### config.mk
export PLATFORM = asap7
export DESIGN_NAME = dmem_ctrl_flat
export DESIGN_NICKNAME = d
export VERILOG_FILES = /design/src/rtl/dmem_ctrl_if.sv /design/src/rtl/dmem_ctrl.sv /design/src/flat_wrapper.sv
export SDC_FILE = /design/constraint.sdc
export NUM_CORES = 1
export LEC_CHECK = 0
export BUFFER_PORTS_ARGS = -buffer_cell BUFx2_ASAP7_75t_R
export CAP_MARGIN = 25
export CORE_MARGIN = 1
export CORE_UTILIZATION = 25
export CORNER = TC
export DETAILED_ROUTE_END_ITERATION = 6
export PLACE_DENSITY = 0.52
export SLEW_MARGIN = 15
export SYNTH_ARGS = -nofsm -noshare
export SYNTH_HDL_FRONTEND = slang
export SYNTH_SLANG_ARGS = --single-unit
### constraint.sdc
# times in ps, capacitances in fF
create_clock -name clk -period 290 [get_ports clk]
set_clock_uncertainty 15 [all_clocks]
set_input_delay 72.5 -clock clk [delete_from_list [all_inputs] [get_ports clk]]
set_output_delay 72.5 -clock clk [all_outputs]
set_load 5 [all_outputs]
### src/rtl/dmem_ctrl_if.sv
// Requester-side bus of the data-memory controller: two ports (0 = LSU, 1 = debug/DMA)
// packed side by side, one bit or field per port.
interface dmem_ctrl_if;
  logic [1:0]       req_i;
  logic [1:0]       we_i;
  logic [1:0][31:0] addr_i;
  logic [1:0][1:0]  size_i;
  logic [1:0]       uns_i;
  logic [1:0][31:0] wdata_i;
  logic [1:0]       gnt_o;
  logic [1:0]       rvalid_o;
  logic [1:0][31:0] rdata_o;
  logic [1:0]       err_o;

  modport master (
    output req_i, we_i, addr_i, size_i, uns_i, wdata_i,
    input  gnt_o, rvalid_o, rdata_o, err_o
  );

  modport slave (
    input  req_i, we_i, addr_i, size_i, uns_i, wdata_i,
    output gnt_o, rvalid_o, rdata_o, err_o
  );
endinterface

### src/rtl/dmem_ctrl.sv
// Two-port round-robin data-memory controller: word accesses to a combinational-read
// memory, sub-word loads by lane extraction, sub-word stores by read-modify-write.
module dmem_ctrl #(
  parameter int unsigned DEPTH = 64,
  parameter int unsigned AW    = $clog2(DEPTH)
) (
  input  logic          clk,
  input  logic          rst_n,
  dmem_ctrl_if.slave    bus,
  output logic          mem_rd_en,
  output logic          mem_wr_en,
  output logic [AW-1:0] mem_addr,
  output logic [31:0]   mem_wdata,
  input  logic [31:0]   mem_rdata
);

  localparam logic [31:0] ADDR_LIMIT = 32'(DEPTH * 4);

  typedef enum logic [2:0] {IDLE, LD, ST, RMW_RD, RMW_WR} state_t;

  state_t        state_q, state_d;
  logic          ptr_q;
  logic          port_q;
  logic [AW+1:0] addr_q;
  logic [1:0]    size_q;
  logic          uns_q;
  logic [31:0]   wdata_q;
  logic [31:0]   hold_q;
  logic [31:0]   rdata_q;
  logic [1:0]    rvalid_q;
  logic          err_q;

  logic          any_req;
  logic          win;
  logic [31:0]   win_addr;
  logic [1:0]    win_size;
  logic          acc_err;
  logic [1:0]    gnt;
  logic [7:0]    ld_byte;
  logic [15:0]   ld_half;
  logic [31:0]   ld_data;
  logic [31:0]   merged;

  // On a tie the port that did not win last time goes first.
  assign any_req  = |bus.req_i;
  assign win      = (bus.req_i == 2'b11) ? ~ptr_q : bus.req_i[1];
  assign win_addr = bus.addr_i[win];
  assign win_size = bus.size_i[win];
  assign acc_err  = (win_size == 2'b11)
                 || (win_size == 2'b01 && win_addr[0])
                 || (win_size == 2'b10 && win_addr[1:0] != 2'b00)
                 || (win_addr >= ADDR_LIMIT);

  always_ff @(posedge clk or negedge rst_n) begin
    if (!rst_n) state_q <= IDLE;
    else        state_q <= state_d;
  end

  always_comb begin
    state_d   = state_q;
    gnt       = '0;
    mem_rd_en = 1'b0;
    mem_wr_en = 1'b0;
    mem_addr  = '0;
    mem_wdata = '0;
    unique case (state_q)
      IDLE: begin
        if (any_req) begin
          gnt[win] = 1'b1;
          if (acc_err)               state_d = IDLE;
          else if (!bus.we_i[win])   state_d = LD;
          else if (win_size == 2'b10) state_d = ST;
          else                       state_d = RMW_RD;
        end
      end
      LD: begin
        mem_rd_en = 1'b1;
        mem_addr  = addr_q[AW+1:2];
        state_d   = IDLE;
      end
      ST: begin
        mem_wr_en = 1'b1;
        mem_addr  = addr_q[AW+1:2];
        mem_wdata = wdata_q;
        state_d   = IDLE;
      end
      RMW_RD: begin
        mem_rd_en = 1'b1;
        mem_addr  = addr_q[AW+1:2];
        state_d   = RMW_WR;
      end
      RMW_WR: begin
        mem_wr_en = 1'b1;
        mem_addr  = addr_q[AW+1:2];
        mem_wdata = hold_q;
        state_d   = IDLE;
      end
      default: state_d = IDLE;
    endcase
  end

  // Load lane extraction and store lane merge, both from the latched address.
  always_comb begin
    ld_byte = mem_rdata[{addr_q[1:0], 3'b000} +: 8];
    ld_half = mem_rdata[{addr_q[1], 4'b0000} +: 16];
    unique case (size_q)
      2'b00:   ld_data = uns_q ? {24'h000000, ld_byte} : {{24{ld_byte[7]}}, ld_byte};
      2'b01:   ld_data = uns_q ? {16'h0000, ld_half} : {{16{ld_half[15]}}, ld_half};
      default: ld_data = mem_rdata;
    endcase
    merged = mem_rdata;
    if (size_q == 2'b00) merged[{addr_q[1:0], 3'b000} +: 8]  = wdata_q[7:0];
    else                 merged[{addr_q[1], 4'b0000} +: 16] = wdata_q[15:0];
  end

  always_ff @(posedge clk or negedge rst_n) begin
    if (!rst_n) begin
      ptr_q    <= 1'b1;
      port_q   <= 1'b0;
      addr_q   <= '0;
      size_q   <= '0;
      uns_q    <= 1'b0;
      wdata_q  <= '0;
      hold_q   <= '0;
      rdata_q  <= '0;
      rvalid_q <= '0;
      err_q    <= 1'b0;
    end else begin
      rvalid_q <= '0;
      err_q    <= 1'b0;
      rdata_q  <= '0;
      unique case (state_q)
        IDLE: begin
          if (any_req) begin
            ptr_q   <= win;
            port_q  <= win;
            addr_q  <= win_addr[AW+1:0];
            size_q  <= win_size;
            uns_q   <= bus.uns_i[win];
            wdata_q <= bus.wdata_i[win];
            if (acc_err) begin
              rvalid_q[win] <= 1'b1;
              err_q         <= 1'b1;
            end
          end
        end
        LD: begin
          rdata_q          <= ld_data;
          rvalid_q[port_q] <= 1'b1;
        end
        ST, RMW_WR: rvalid_q[port_q] <= 1'b1;
        RMW_RD:     hold_q <= merged;
        default: ;
      endcase
    end
  end

  assign bus.gnt_o      = gnt;
  assign bus.rvalid_o   = rvalid_q;
  assign bus.err_o      = err_q ? rvalid_q : 2'b00;
  assign bus.rdata_o[0] = rvalid_q[0] ? rdata_q : '0;
  assign bus.rdata_o[1] = rvalid_q[1] ? rdata_q : '0;

endmodule

### src/flat_wrapper.sv
// flat-port wrapper written by rule: the top's interface ports become plain ports
module dmem_ctrl_flat 
#(
  parameter int unsigned DEPTH = 64,
  parameter int unsigned AW    = $clog2(DEPTH)
)
  (clk, rst_n, mem_rd_en, mem_wr_en, mem_addr, mem_wdata, mem_rdata, bus_req_i, bus_we_i, bus_addr_i, bus_size_i, bus_uns_i, bus_wdata_i, bus_gnt_o, bus_rvalid_o, bus_rdata_o, bus_err_o);
  dmem_ctrl_if bus_i ();
  input  logic clk;
  input  logic rst_n;
  output logic mem_rd_en;
  output logic mem_wr_en;
  output logic [AW-1:0] mem_addr;
  output logic [31:0] mem_wdata;
  input  logic [31:0] mem_rdata;
  input wire logic [$bits(bus_i.req_i)-1:0] bus_req_i;
  input wire logic [$bits(bus_i.we_i)-1:0] bus_we_i;
  input wire logic [$bits(bus_i.addr_i)-1:0] bus_addr_i;
  input wire logic [$bits(bus_i.size_i)-1:0] bus_size_i;
  input wire logic [$bits(bus_i.uns_i)-1:0] bus_uns_i;
  input wire logic [$bits(bus_i.wdata_i)-1:0] bus_wdata_i;
  output wire logic [$bits(bus_i.gnt_o)-1:0] bus_gnt_o;
  output wire logic [$bits(bus_i.rvalid_o)-1:0] bus_rvalid_o;
  output wire logic [$bits(bus_i.rdata_o)-1:0] bus_rdata_o;
  output wire logic [$bits(bus_i.err_o)-1:0] bus_err_o;
  assign bus_i.req_i = bus_req_i;
  assign bus_i.we_i = bus_we_i;
  assign bus_i.addr_i = bus_addr_i;
  assign bus_i.size_i = bus_size_i;
  assign bus_i.uns_i = bus_uns_i;
  assign bus_i.wdata_i = bus_wdata_i;
  assign bus_gnt_o = bus_i.gnt_o;
  assign bus_rvalid_o = bus_i.rvalid_o;
  assign bus_rdata_o = bus_i.rdata_o;
  assign bus_err_o = bus_i.err_o;
  dmem_ctrl #(.DEPTH(DEPTH), .AW(AW)) u_core (.clk(clk), .rst_n(rst_n), .bus(bus_i), .mem_rd_en(mem_rd_en), .mem_wr_en(mem_wr_en), .mem_addr(mem_addr), .mem_wdata(mem_wdata), .mem_rdata(mem_rdata));
endmodule
-- After elaboration in Yosys (flattened, before gate mapping)
Index checks and enable logic that the tools add are counted.
- bits in read-only memories: 0
- bits of input ports: 172
- output and inout port bits: 110
- word-level logic and storage cells: 93
- memory bits (writable): 0
- bits in registers: 115
- memories: 0
- latch bits: 0
- multiplexer cells: 42
- reductions and logical operators: 16
- divide/modulo/power cells: 0
- eq/ne operators: 10
- add/subtract/negate cells: 2
- shift operators: 6
- $mul: 0
- order comparisons: 5
- bitwise operators: 1
- operators by type and width (kind ; number):
    32-bit 2-to-1 mux ; 10
    32-bit one-hot mux with 2 select lines ; 2
    32-bit bitwise mux ; 2
    32-bit by 9-bit greater-or-equal comparator with 1-bit output (second input constant) ; 1
    16-bit by 7-bit variable shift with 32-bit output (first input constant) ; 1
    8-bit by 7-bit variable shift with 32-bit output (first input constant) ; 1
    16-bit by 7-bit variable part select with 32-bit output ; 1
    32-bit by 6-bit variable part select with 16-bit output ; 1
    32-bit by 6-bit variable part select with 8-bit output ; 1
    8-bit by 7-bit variable part select with 32-bit output ; 1
    2-bit 2-to-1 mux ; 7
    5-bit negation with 7-bit output ; 2
    1-bit 2-to-1 mux ; 13
    3-bit 2-to-1 mux ; 3
    2-bit == test (second input constant) ; 3
    3-bit by 2-bit == test with 1-bit output (second input constant) ; 2
    6-bit 2-to-1 mux ; 1
    3-bit one-hot mux with 2 select lines ; 1
    2-bit OR reduction ; 3
    2-bit by 1-bit == test with 1-bit output (second input constant) ; 2
    1-bit logical AND ; 4
    1-bit by 2-bit less-than comparator with 1-bit output (second input constant) ; 2
    2-bit one-hot mux with 2 select lines ; 1
    4-bit OR reduction ; 1
    12 further kinds ; 16

-- Depth between registers and ports, before layout
Gate-level depths: netlist of the first run.
- depth in word-level cells: 12
- mapped depth: 8
- gate-level depth less buffers: 5

-- Least setup slack after synthesis of the first run
No wires, ideal clock.
- kind: flip-flop to output port
- start: register u_core.state_q[0]
- end: output port mem_wdata[10]
- arrival time: 230.7 ps
- path buffers: 2
- path slack: -28.2 ps
- stages on the path, launching flop included: 6
- required time: 202.5 ps
- path through: DFFASRHQNx1 > INVx1 > OR3x1 > BUFx2 > BUFx2 > OAI22x1
- word-level cells in the longest chain between the ends: 2
- elaborated cells on any way between the ends: 3
- those cells by class: eq/ne: 2; mux: 1
- ends and longest elaborated chain (item ; line ; RTL):
    from (decl) ; dmem_ctrl.sv:21 ; state_t state_q, state_d;
    from (signal assigned) ; dmem_ctrl.sv:56 ; else state_q <= state_d;
    3-bit == test or 3-bit by 2-bit == test with 1-bit output (tied branches) ; dmem_ctrl.sv:66 ; unique case (state_q)
    32-bit one-hot mux with 2 select lines (*) ; dmem_ctrl.sv:66 ;
    to (decl) ; flat_wrapper.sv:14 ; output logic [31:0] mem_wdata;
Mark *: on every way between the ends. The rest lies on a longest branch, timed or not.

-- Worst setup path after layout of the first run
- start: register u_core.state_q[1]
- end: output port mem_wdata[0]
The elaborated chain is that of the path after synthesis.

==> results of run 1 <==
## registers in the layout (all words and copies together) (netlist names)
| signal | count |
|---|---|
| u_core.ptr_q | 1 |
| u_core.state_q | 3 |
| u_core.uns_q | 1 |
| u_core.hold_q | 32 |
| u_core.wdata_q | 32 |
| u_core.bus.rvalid_o | 2 |
| u_core.addr_q | 8 |
| u_core.port_q | 1 |
| u_core.rdata_q | 32 |
| u_core.size_q | 2 |
| u_core.err_q | 1 |
## through the flow
step | hold WS, ps | setup slack [ps] | power (mW)
after detailed placement | 44.15 | -33.11 | 0.6640
final | 7.230 | -119.6 | 1.222
after global placement | 44.05 | -31.58 | 0.6632
after CTS | 5.403 | -119.6 | 1.225
after global routing | 1.989 | -130.0 | 1.262
after floorplan | 30.83 | -5.529 | 0.5675
## synth_stat cells
master and count:
OA211x2 29, NAND2x1 30, AND3x1 3, AND4x1 4, BUFx2 51, OAI22x1 32, XNOR2x2 1, OR2x2 2
AND2x2 35, OA21x2 44, OR3x1 5, OR3x2 1, AO22x1 30, OR4x1 8, BUFx6f 2, NAND3x1 1
TIEHIx1 1, OAI21x1 12, AO21x1 46, INVx3 1, AOI211x1 1, NOR3x1 1, AO221x1 16, AOI21x1 27
BUFx3 5, DFFASRHQNx1 115, INVx1 74, NAND2x2 1, NOR2x1 77, OR5x1 6, AO32x1 43
## tightest hold or removal path, cell delays in order
cell and delay (ps):
BUFx2 13, BUFx3 20, BUFx6f 29
## final cells by class
type	count	area, µm²	area share
Inverter	75	3.455	0.02273
Multi-Input combinational cell	455	53.03	0.3487
Clock inverter	6	0.5103	0.003356
Sequential cell	115	43.59	0.2867
Tie cell	115	5.030	0.03308
Clock buffer	25	4.549	0.02992
Timing Repair Buffer	362	37.63	0.2475
Tap cell	146	4.257	0.02800
## logic make-up (layout without fill, tap and decap cells)
logic type | count (synthesis) | after routing | synth area share
AO/OA/AOI/OAI | 280 | 280 | 0.3260
XOR/XNOR | 1 | 1 | 0.001605
buffers and inverters | 133 | 468 | 0.07763
flip-flops | 115 | 115 | 0.4363
other | 1 | 115 | 0.0004378
AND/OR/NAND/NOR | 174 | 174 | 0.1580
## timing repair
action / in CTS / in global routing
gates cloned: 3 / 5
setup endpoints to repair: 154 / 195
hold endpoints to repair: 21 / 0
hold buffers: 2 / 0
gates resized for setup: 372 / 24
setup buffers: 7 / 10
pin swaps: 15 / 20
## how the worst min path moves through the flow
stage,slack (ps),start,cells after the start,end
global route,2,rst_n,3,u_core.hold_q[22]
global placement,44,u_core.hold_q[8],1,u_core.hold_q[8]
finish,7,rst_n,3,u_core.hold_q[25]
floorplan,31,rst_n,0,u_core.ptr_q
detailed placement,44,u_core.hold_q[12],1,u_core.hold_q[12]
CTS,5,rst_n,3,u_core.hold_q[21]
## power groups by stage
stage | Clock [mW] | Combinational [mW] | Sequential (mW)
floorplan | 0 | 0.174 | 0.393
global placement | 0 | 0.261 | 0.403
detailed placement | 0 | 0.261 | 0.403
CTS | 0.539 | 0.293 | 0.393
global route | 0.554 | 0.314 | 0.394
finish | 0.531 | 0.298 | 0.393
## metal layers
layer | global-route usage | routed length (µm) | vias to the layer above | share of wire
M1 | - | - | 3290 | -
M2 | 0.1906 | 1305 | 4955 | 0.37
M3 | 0.1615 | 1621 | 615 | 0.46
M4 | 0.03406 | 357 | 167 | 0.10
M5 | 0.03464 | 210 | 0 | 0.060
M6 | 0 | 0 | 0 | 0
M7 | 0 | 0 | - | 0
==> impl_metrics.csv, run 1 <==
group,metric,value,unit
status,status,"complete, but fails checks",
status,violations,"setup timing",
route,drc,0,
layout,postLayoutCoreUtil,0.3872,
floorplan,core_area,392.7,µm²
placement,hpwlAfterDp,2.685,mm
worst_setup_path,r2r-end,"u_core.wdata_q[11]",
clock_tree,numCtsBuffers,17,
timing,worst_slack,-119.6,ps
global_routing,grt.overflow.total,0,
route,dr.pass1.iters,4,
power_and_ir_drop,clkPwrFrac,0.435,
timing,rsz0062_at_grt,"yes",
global_routing,grt_pass1_wl,5.043,mm
worst_setup_path,critical_path.startpoint,"u_core.state_q[1]",
worst_setup_path,cp_cell_sequence,"BUFx3, OR3x2, BUFx10, OAI22x1, BUFx3",
placement,dpl.cell_count,1242,
synthesis,ys_seq_area_frac,0.4363,
timing,post-route-period-util,1.412,
layout,layout.nets,1313,
worst_setup_path,crit_cells,5,
route,ant_nets,0,
worst_setup_path,slowest_delay,73,ps
timing,setup_viol,155,
power_and_ir_drop,p_per_area,8040,nW/µm²
timing,relSlewSlack,0.6403,
synthesis,yosys_warnings,1,
placement,dpl_cell_area,131.6,µm²
clock_tree,cts.path.max_buffers,2,
synthesis,ys_ff_latch,115,
clock_tree,cts_tree,"built",
synthesis,syn-cell-area,99.92,µm²
timing,hold_viol_final,0,
worst_setup_path,required,203,ps
power_and_ir_drop,seqPwrFrac,0.321,
floorplan,start_util,0.2544,
placement,port_buffers,281,
power_and_ir_drop,leakage,146.4,nW
layout,finalNonFillerCells,1299,
layout,diodes,0,
layout,stdcell_area,152.1,µm²
synthesis,synth_area_leaders,"DFFASRHQNx1, NOR2x1, AO32x1",
global_routing,grt_max_degree,46,
timing,min_period,409.6,ps
synthesis,synth_cells,704,
clock_tree,clk_latency,86,ps
power_and_ir_drop,p_sw_frac,0.3194,
worst_setup_path,worstPathArrival,322,ps
worst_setup_path,crit_end,"mem_wdata[0]",
worst_setup_path,r2r-start,"u_core.state_q[0]",
clock_tree,htree_levels,4,
power_and_ir_drop,switchingPower,0.3905,mW
route,routed_wl,3.496,mm
clock_tree,clockRootBuffer,"BUFx4",
layout,final_common_cell,"BUFx2",
worst_setup_path,ff2ff_setup_slack,-16,ps
timing,final_max_slew_viol_count,0,
power_and_ir_drop,p_int,0.8319,mW
clock_tree,clkSinkCount,115,
worst_setup_path,critical-path-slowest-cell,"DFFASRHQNx1",
route,vias,9027,
timing,setup_tns,-7543,ps
floorplan,dieArea,483.6,µm²
worst_hold_path,hold_path_class,"input pin to async pin",
worst_setup_path,worstPathMaxFanout,11,
synthesis,yosys.area.top_type,"DFFASRHQNx1",
worst_setup_path,worst_path_most_repeated_cell,"BUFx3",
layout,syn_to_final_growth,52.18,%
clock_tree,clk_pin_slew,15,ps
layout,fillCellCount,1937,
worst_setup_path,critical-path-top-delay-family,"buffers and inverters",
power_and_ir_drop,power_frac_comb,0.244,
layout,layout_common_cells,"BUFx2, DFFASRHQNx1, TIEHIx1",
power_and_ir_drop,peakVddDrop,3832,µV
placement,gp_congestion,0.5754,
synthesis,avgSynthCellArea,0.1419,µm²
layout,drive_gt1_frac,0.5108,
floorplan,rows,73,
worst_setup_path,cp-end-kind,"primary output",
timing,fmax,2441,MHz
floorplan,die_w,21.99,µm
synthesis,yosysTopAreaCellShare,0.4363,
flow_run,maxCapViolations,0,
timing,tightest_slew,115.1,ps
global_routing,grt_pass1_vias,8600,
global_routing,track_usage,0.08542,
route,drtIter0Drc,236,
worst_setup_path,critPathBufInv,3,
worst_setup_path,r2r_cells,6,
route,viasPerCell,6.949,
worst_setup_path,worstSetupStartpointType,"register",
floorplan,io_pins,282,
synthesis,synth_cell_type_count,31,
worst_setup_path,criticalPathCategory,"register to primary output",
route,wl_per_cell,2.691,µm
floorplan,die-height,21.99,µm
Note: power is estimated with default switching activity, not from simulation.
==> run 2: changes to the inputs <==
--- a/config.mk
+++ b/config.mk
@@ -5,13 +5,13 @@
 export SDC_FILE = /design/constraint.sdc
 export NUM_CORES = 1
 export LEC_CHECK = 0
-export BUFFER_PORTS_ARGS = -buffer_cell BUFx2_ASAP7_75t_R
+export BUFFER_PORTS_ARGS = -buffer_cell BUFx4_ASAP7_75t_R
 export CAP_MARGIN = 25
 export CORE_MARGIN = 1
-export CORE_UTILIZATION = 25
+export CORE_UTILIZATION = 30
 export CORNER = TC
 export DETAILED_ROUTE_END_ITERATION = 6
-export PLACE_DENSITY = 0.52
+export PLACE_DENSITY = 0.65
 export SLEW_MARGIN = 15
 export SYNTH_ARGS = -nofsm -noshare
 export SYNTH_HDL_FRONTEND = slang
==> run 2 against run 1 <==
Net effect: the run still ends with setup timing unresolved; critical path depth unchanged; clock power decreased by 3%; wire length decreased by 5.4%; die area decreased by 15%; fmax increased by 4.8%; combinational power increased by 9.1%; cell count decreased by 1.4%; final area increased by 3.9%; first-iteration DRC count increased by 5.5%; largest power group unchanged; highest routed layer unchanged.
==> impl_metrics.csv, run 2 (synthesis results as in run 1) <==
group,metric,value,unit
worst_setup_path,required,203,ps
route,routed_wl,3.307,mm
worst_setup_path,worstSetupStartpointType,"register",
global_routing,grt.overflow.total,0,
worst_setup_path,r2r-start,"u_core.state_q[1]",
route,drtIter0Drc,249,
layout,fillCellCount,1625,
worst_setup_path,criticalPathCategory,"register to primary output",
global_routing,track_usage,0.09506,
layout,syn_to_final_growth,58.16,%
worst_setup_path,critical-path-slowest-cell,"DFFASRHQNx1",
clock_tree,numCtsBuffers,17,
timing,tightest_slew,121.2,ps
worst_setup_path,slowest_delay,68,ps
clock_tree,clockRootBuffer,"BUFx4",
timing,relSlewSlack,0.6213,
placement,gp_congestion,0.5817,
timing,fmax,2559,MHz
clock_tree,cts_tree,"built",
global_routing,grt_pass1_vias,8522,
power_and_ir_drop,p_per_area,7797,nW/µm²
floorplan,die-height,20.25,µm
timing,hold_viol_final,0,
power_and_ir_drop,p_sw_frac,0.3252,
timing,post-route-period-util,1.347,
route,wl_per_cell,2.582,µm
route,ant_nets,0,
power_and_ir_drop,clkPwrFrac,0.419,
clock_tree,cts.path.max_buffers,2,
global_routing,grt_max_degree,48,
status,status,"complete, but fails checks",
timing,min_period,390.7,ps
power_and_ir_drop,switchingPower,0.4007,mW
clock_tree,clkSinkCount,115,
worst_setup_path,r2r_cells,8,
clock_tree,clk_latency,87,ps
placement,hpwlAfterDp,2.509,mm
worst_setup_path,ff2ff_setup_slack,-8,ps
route,viasPerCell,7.126,
power_and_ir_drop,peakVddDrop,3844,µV
worst_hold_path,hold_path_class,"input pin to async pin",
layout,diodes,0,
worst_setup_path,cp_cell_sequence,"INVx1, OR3x2, BUFx3, OAI22x1, BUFx4",
layout,layout_common_cells,"BUFx4, BUFx6f, DFFASRHQNx1, TIEHIx1, NOR2x2",
layout,layout.nets,1306,
timing,hold-worst-slack,8.660,ps
power_and_ir_drop,seqPwrFrac,0.318,
worst_setup_path,critical_path.startpoint,"u_core.state_q[1]",
power_and_ir_drop,design_power_total,1.232,mW
route,dr.pass1.iters,6,
clock_tree,clk_pin_slew,15,ps
floorplan,rows,67,
timing,final_max_slew_viol_count,0,
worst_setup_path,worstPathMaxFanout,5,
timing,setup_tns,-6381,ps
worst_setup_path,cp-end-kind,"primary output",
clock_tree,htree_levels,4,
global_routing,grt_pass1_wl,4.809,mm
power_and_ir_drop,power_frac_comb,0.264,
floorplan,io_pins,282,
power_and_ir_drop,p_int,0.8313,mW
flow_run,maxCapViolations,0,
timing,rsz0062_at_grt,"yes",
floorplan,start_util,0.3035,
worst_setup_path,worstPathArrival,303,ps
timing,worst_slack,-100.7,ps
floorplan,dieArea,410.0,µm²
timing,setup_viol,121,
layout,final_common_cell,"BUFx4",
layout,reg_top3,"u_core.hold_q (32), u_core.rdata_q (32), u_core.wdata_q (32)",
status,violations,"setup timing",
route,vias,9128,
placement,port_buffers,281,
floorplan,die_w,20.25,µm
worst_setup_path,r2r-end,"u_core.wdata_q[10]",
power_and_ir_drop,leakage,158.6,nW
layout,drive_gt1_frac,0.5065,
route,drc,0,
floorplan,core_area,329.2,µm²
run 2: cell types whose count changed in the layout (fill, tap and decap cells not counted), sizes merged:
cell and change:
BUF -12, INV +6
run 2: layout make-up:
type / instances / area, µm² / share of cell area
inverter: 75 / 3.441 / 0.02177
timing repair inverter: 1 / 0.04374 / 0.0002768
tap: 134 / 3.907 / 0.02473
sequential: 115 / 43.59 / 0.2759
clock buffer: 21 / 3.995 / 0.02528
clock inverter: 11 / 0.9331 / 0.005905
multi-input combinational: 455 / 53.14 / 0.3363
tie: 115 / 5.030 / 0.03183
timing repair buffer: 354 / 43.94 / 0.2781
run 2: how the worst max path moves through the flow:
stage	endpoint	slack, ps	depth (start not counted)
2_1_floorplan	u_core.rdata_q[21]	-6	7
3_3_place_gp	mem_wdata[10]	-30	5
3_5_place_dp	mem_wdata[0]	-33	5
4_1_cts	mem_wdata[31]	-103	5
5_1_grt	mem_wdata[31]	-113	5
6_report	mem_wdata[21]	-101	5
run 2: per-layer routing:
layer  global-route usage  vias up  wire, µm
M1                      -     3277         -
M2                 0.2128     4971      1195
M3                 0.1801      719      1531
M4                0.04021      161       403
M5                0.03420        0       178
M6                      0        0         0
M7                      0        -         0
run 2: repair_timing:
item,CTS,global route
setup buffers,9,2
hold buffers,1,0
endpoints found under the setup margin,138,137
pin swaps,2,6
resized for setup,306,34
hold endpoints to repair,27,0
gates cloned,2,7
run 2: through the flow:
step / area [µm²] / util / setup slack, ps / instances
final: 158.0 / 0.4800 / -100.7 / 1281
after floorplan: 106.0 / - / -5.529 / 818
after detailed placement: 139.4 / 0.4236 / -33.27 / 1228
after global routing: 158.0 / 0.4800 / -112.9 / 1281
after global placement: 139.4 / 0.4236 / -30.23 / 1228
after CTS: 155.9 / 0.4734 / -103.2 / 1272
run 2: power groups by stage:
| stage | registers, mW | clock network [mW] | logic (mW) |
|---|---|---|---|
| after floorplan | 0.393 | 0 | 0.174 |
| after detailed placement | 0.401 | 0 | 0.284 |
| after global routing | 0.393 | 0.534 | 0.339 |
| after global placement | 0.401 | 0 | 0.284 |
| final | 0.392 | 0.516 | 0.325 |
| after CTS | 0.391 | 0.520 | 0.314 |
run 2: worst max-delay path: cells and delay by family, from the launching register on:
| kind | cells | cell delay [ps] |
|---|---|---|
| DFF | 1 | 68 |
| buffers and inverters | 3 | 84 |
| AOI/OAI and AO/OA | 1 | 16 |
| and+or+nand+nor | 1 | 47 |
==> run 3: changes to the inputs <==
--- a/config.mk
+++ b/config.mk
@@ -11,7 +11,7 @@
 export CORE_UTILIZATION = 30
 export CORNER = TC
 export DETAILED_ROUTE_END_ITERATION = 6
-export PLACE_DENSITY = 0.65
+export PLACE_DENSITY_LB_ADDON = 0.12
 export SLEW_MARGIN = 15
 export SYNTH_ARGS = -nofsm -noshare
 export SYNTH_HDL_FRONTEND = slang
==> run 3 against run 2 <==
Net effect: the run still ends with setup timing unresolved; wire length rose by 2.2%; clock-buffer cell count grew 5; critical path depth unchanged; core utilization increased by 0.69 points; die area did not move; setup slack improved by 3.5 ps; largest cell class unchanged; total power up 3.4%; sequential power about the same; critical endpoint is now mem_wdata[31]; via count shrank 0.57%; non-clock buffer count increased by 10; fmax up 0.91%.
==> impl_metrics.csv, run 3 (synthesis results as in run 1) <==
group,metric,value,unit
floorplan,die-height,20.25,µm
worst_setup_path,worstPathMaxFanout,5,
status,status,"complete, but fails checks",
layout,drive_gt1_frac,0.5104,
layout,final_common_cell,"BUFx4",
layout,fillCellCount,1728,
route,viasPerCell,7.036,
flow_run,maxCapViolations,0,
timing,rsz0062_at_grt,"yes",
placement,gp_congestion,0.5652,
worst_setup_path,worstPathArrival,300,ps
layout,layout.nets,1315,
timing,post-route-period-util,1.335,
worst_setup_path,cp-end-kind,"primary output",
global_routing,use_m4,0.04125,
floorplan,core_area,329.2,µm²
worst_setup_path,r2r_cells,7,
global_routing,track_usage,0.09779,
clock_tree,cts.path.max_buffers,2,
placement,hpwlAfterDp,2.529,mm
clock_tree,clockRootBuffer,"BUFx4",
global_routing,busiest_layer,"M2",
timing,hold_viol_final,0,
layout,reg_top3,"u_core.hold_q (32), u_core.rdata_q (32), u_core.wdata_q (32)",
timing,relSlewSlack,0.6329,
route,vias,9076,
worst_setup_path,required,203,ps
global_routing,grt_pass1_vias,8530,
layout,layout_common_cells,"BUFx4, BUFx6f, DFFASRHQNx1, TIEHIx1, NOR2x2",
power_and_ir_drop,clkPwrFrac,0.425,
worst_setup_path,criticalPathCategory,"register to primary output",
route,dr.pass1.iters,4,
power_and_ir_drop,peakVddDrop,3085,µV
power_and_ir_drop,switchingPower,0.3914,mW
power_and_ir_drop,p_sw_frac,0.3073,
worst_setup_path,worstSetupStartpointType,"register",
clock_tree,clk_pin_slew,15,ps
floorplan,io_pins,282,
route,wl_per_cell,2.619,µm
global_routing,grt_max_degree,46,
power_and_ir_drop,power_frac_comb,0.267,
global_routing,m3_usage,0.1828,
power_and_ir_drop,seqPwrFrac,0.308,
floorplan,start_util,0.3035,
clock_tree,numCtsBuffers,17,
timing,fmax,2583,MHz
global_routing,grt.overflow.total,0,
timing,worst_slack,-97.19,ps
route,drc,0,
power_and_ir_drop,p_per_area,7944,nW/µm²
power_and_ir_drop,p_int,0.8820,mW
timing,final_max_slew_viol_count,0,
floorplan,dieArea,410.0,µm²
route,drtIter0Drc,218,
clock_tree,clkSinkCount,115,
layout,syn_to_final_growth,60.44,%
route,ant_nets,0,
floorplan,rows,67,
timing,setup_viol,118,
clock_tree,cts_tree,"built",
global_routing,grt_pass1_wl,4.900,mm
placement,dpl_cell_area,139.5,µm²
global_routing,grtUsagem2,0.2193,
layout,stdcell_area,160.3,µm²
route,routed_wl,3.379,mm
timing,tightest_slew,117.5,ps
floorplan,die_w,20.25,µm
clock_tree,htree_levels,4,
timing,min_period,387.2,ps
power_and_ir_drop,design_power_total,1.274,mW
status,violations,"setup timing",
clock_tree,clk_latency,84,ps
placement,port_buffers,281,
power_and_ir_drop,leakage,162.8,nW
worst_hold_path,hold_path_class,"input pin to async pin",
layout,diodes,0,
## run 3: cell count changes in the layout (fill, tap and decap cells not counted), sizes merged
| cell | before | now |
|---|---|---|
| INV | 87 | 81 |
| BUF | 375 | 390 |
## run 3: what timing repair did
item / in CTS / in global routing
setup buffers: 9 / 6
hold buffers: 1 / 0
resized for setup: 313 / 28
cloned: 11 / 7
pin swaps: 6 / 17
endpoints found under the hold margin: 33 / 0
endpoints found under the setup margin: 110 / 136
## run 3: critical path: stages (launching register included)
cell	delay [ps]
DFFASRHQNx1	64
INVx1	16
OR3x2	53
BUFx3	37
OAI22x1	19
BUFx6f	24
## run 3: power groups by stage
stage / sequential [mW] / clock (mW) / combinational, mW
after floorplan: 0.393 / 0 / 0.174
after global placement: 0.400 / 0 / 0.290
after detailed placement: 0.400 / 0 / 0.291
after CTS: 0.392 / 0.545 / 0.328
after global routing: 0.394 / 0.562 / 0.356
final: 0.392 / 0.542 / 0.339
## run 3: stage by stage
| step | cells | hold slack (ps) | utilization | setup slack (ps) | TNS [ps] |
|---|---|---|---|---|---|
| after CTS | 1277 | 3.990 | 0.4803 | -99.46 | -6627 |
| after floorplan | 818 | 30.83 | - | -5.529 | -88.19 |
| final | 1290 | 1.804 | 0.4870 | -97.19 | -6627 |
| after detailed placement | 1224 | 43.54 | 0.4238 | -30.11 | -820.1 |
| after global routing | 1290 | 3.333 | 0.4870 | -108.2 | -7961 |
| after global placement | 1224 | 44.00 | 0.4238 | -29.82 | -753.7 |
## run 3: final cells by class
type	count	area, µm²	share of cell area
Multi-Input combinational cell	455	53.23	0.3321
Timing Repair Buffer	364	45.91	0.2864
Sequential cell	115	43.59	0.2719
Tie cell	115	5.030	0.03138
Clock buffer	26	4.753	0.02965
Tap cell	134	3.907	0.02437
Inverter	75	3.412	0.02128
Clock inverter	6	0.4666	0.002910
## run 3: path summary, 6_finish.rpt
path / start / to / slack, ps
worst max-delay path: u_core.state_q[1] / mem_wdata[31] / -97
worst min-delay path: rst_n / u_core.wdata_q[22] / 2
worst max register to register: u_core.addr_q[1] / u_core.rdata_q[16] / -2
worst min register to register: u_core.hold_q[13] / u_core.hold_q[13] / 44
max in group asynchronous: rst_n / u_core.rdata_q[16] / 160
min in group clk: bus_wdata_i[57] / u_core.wdata_q[25] / 18
## run 3: layer usage
layer  wire, µm  part of all wire  vias to the layer above
M1            -                 -                     3295
M2         1276              0.38                     5004
M3         1546              0.46                      600
M4          344              0.10                      177
M5          212             0.063                        0
M6            0                 0                        0
M7            0                 0                        -
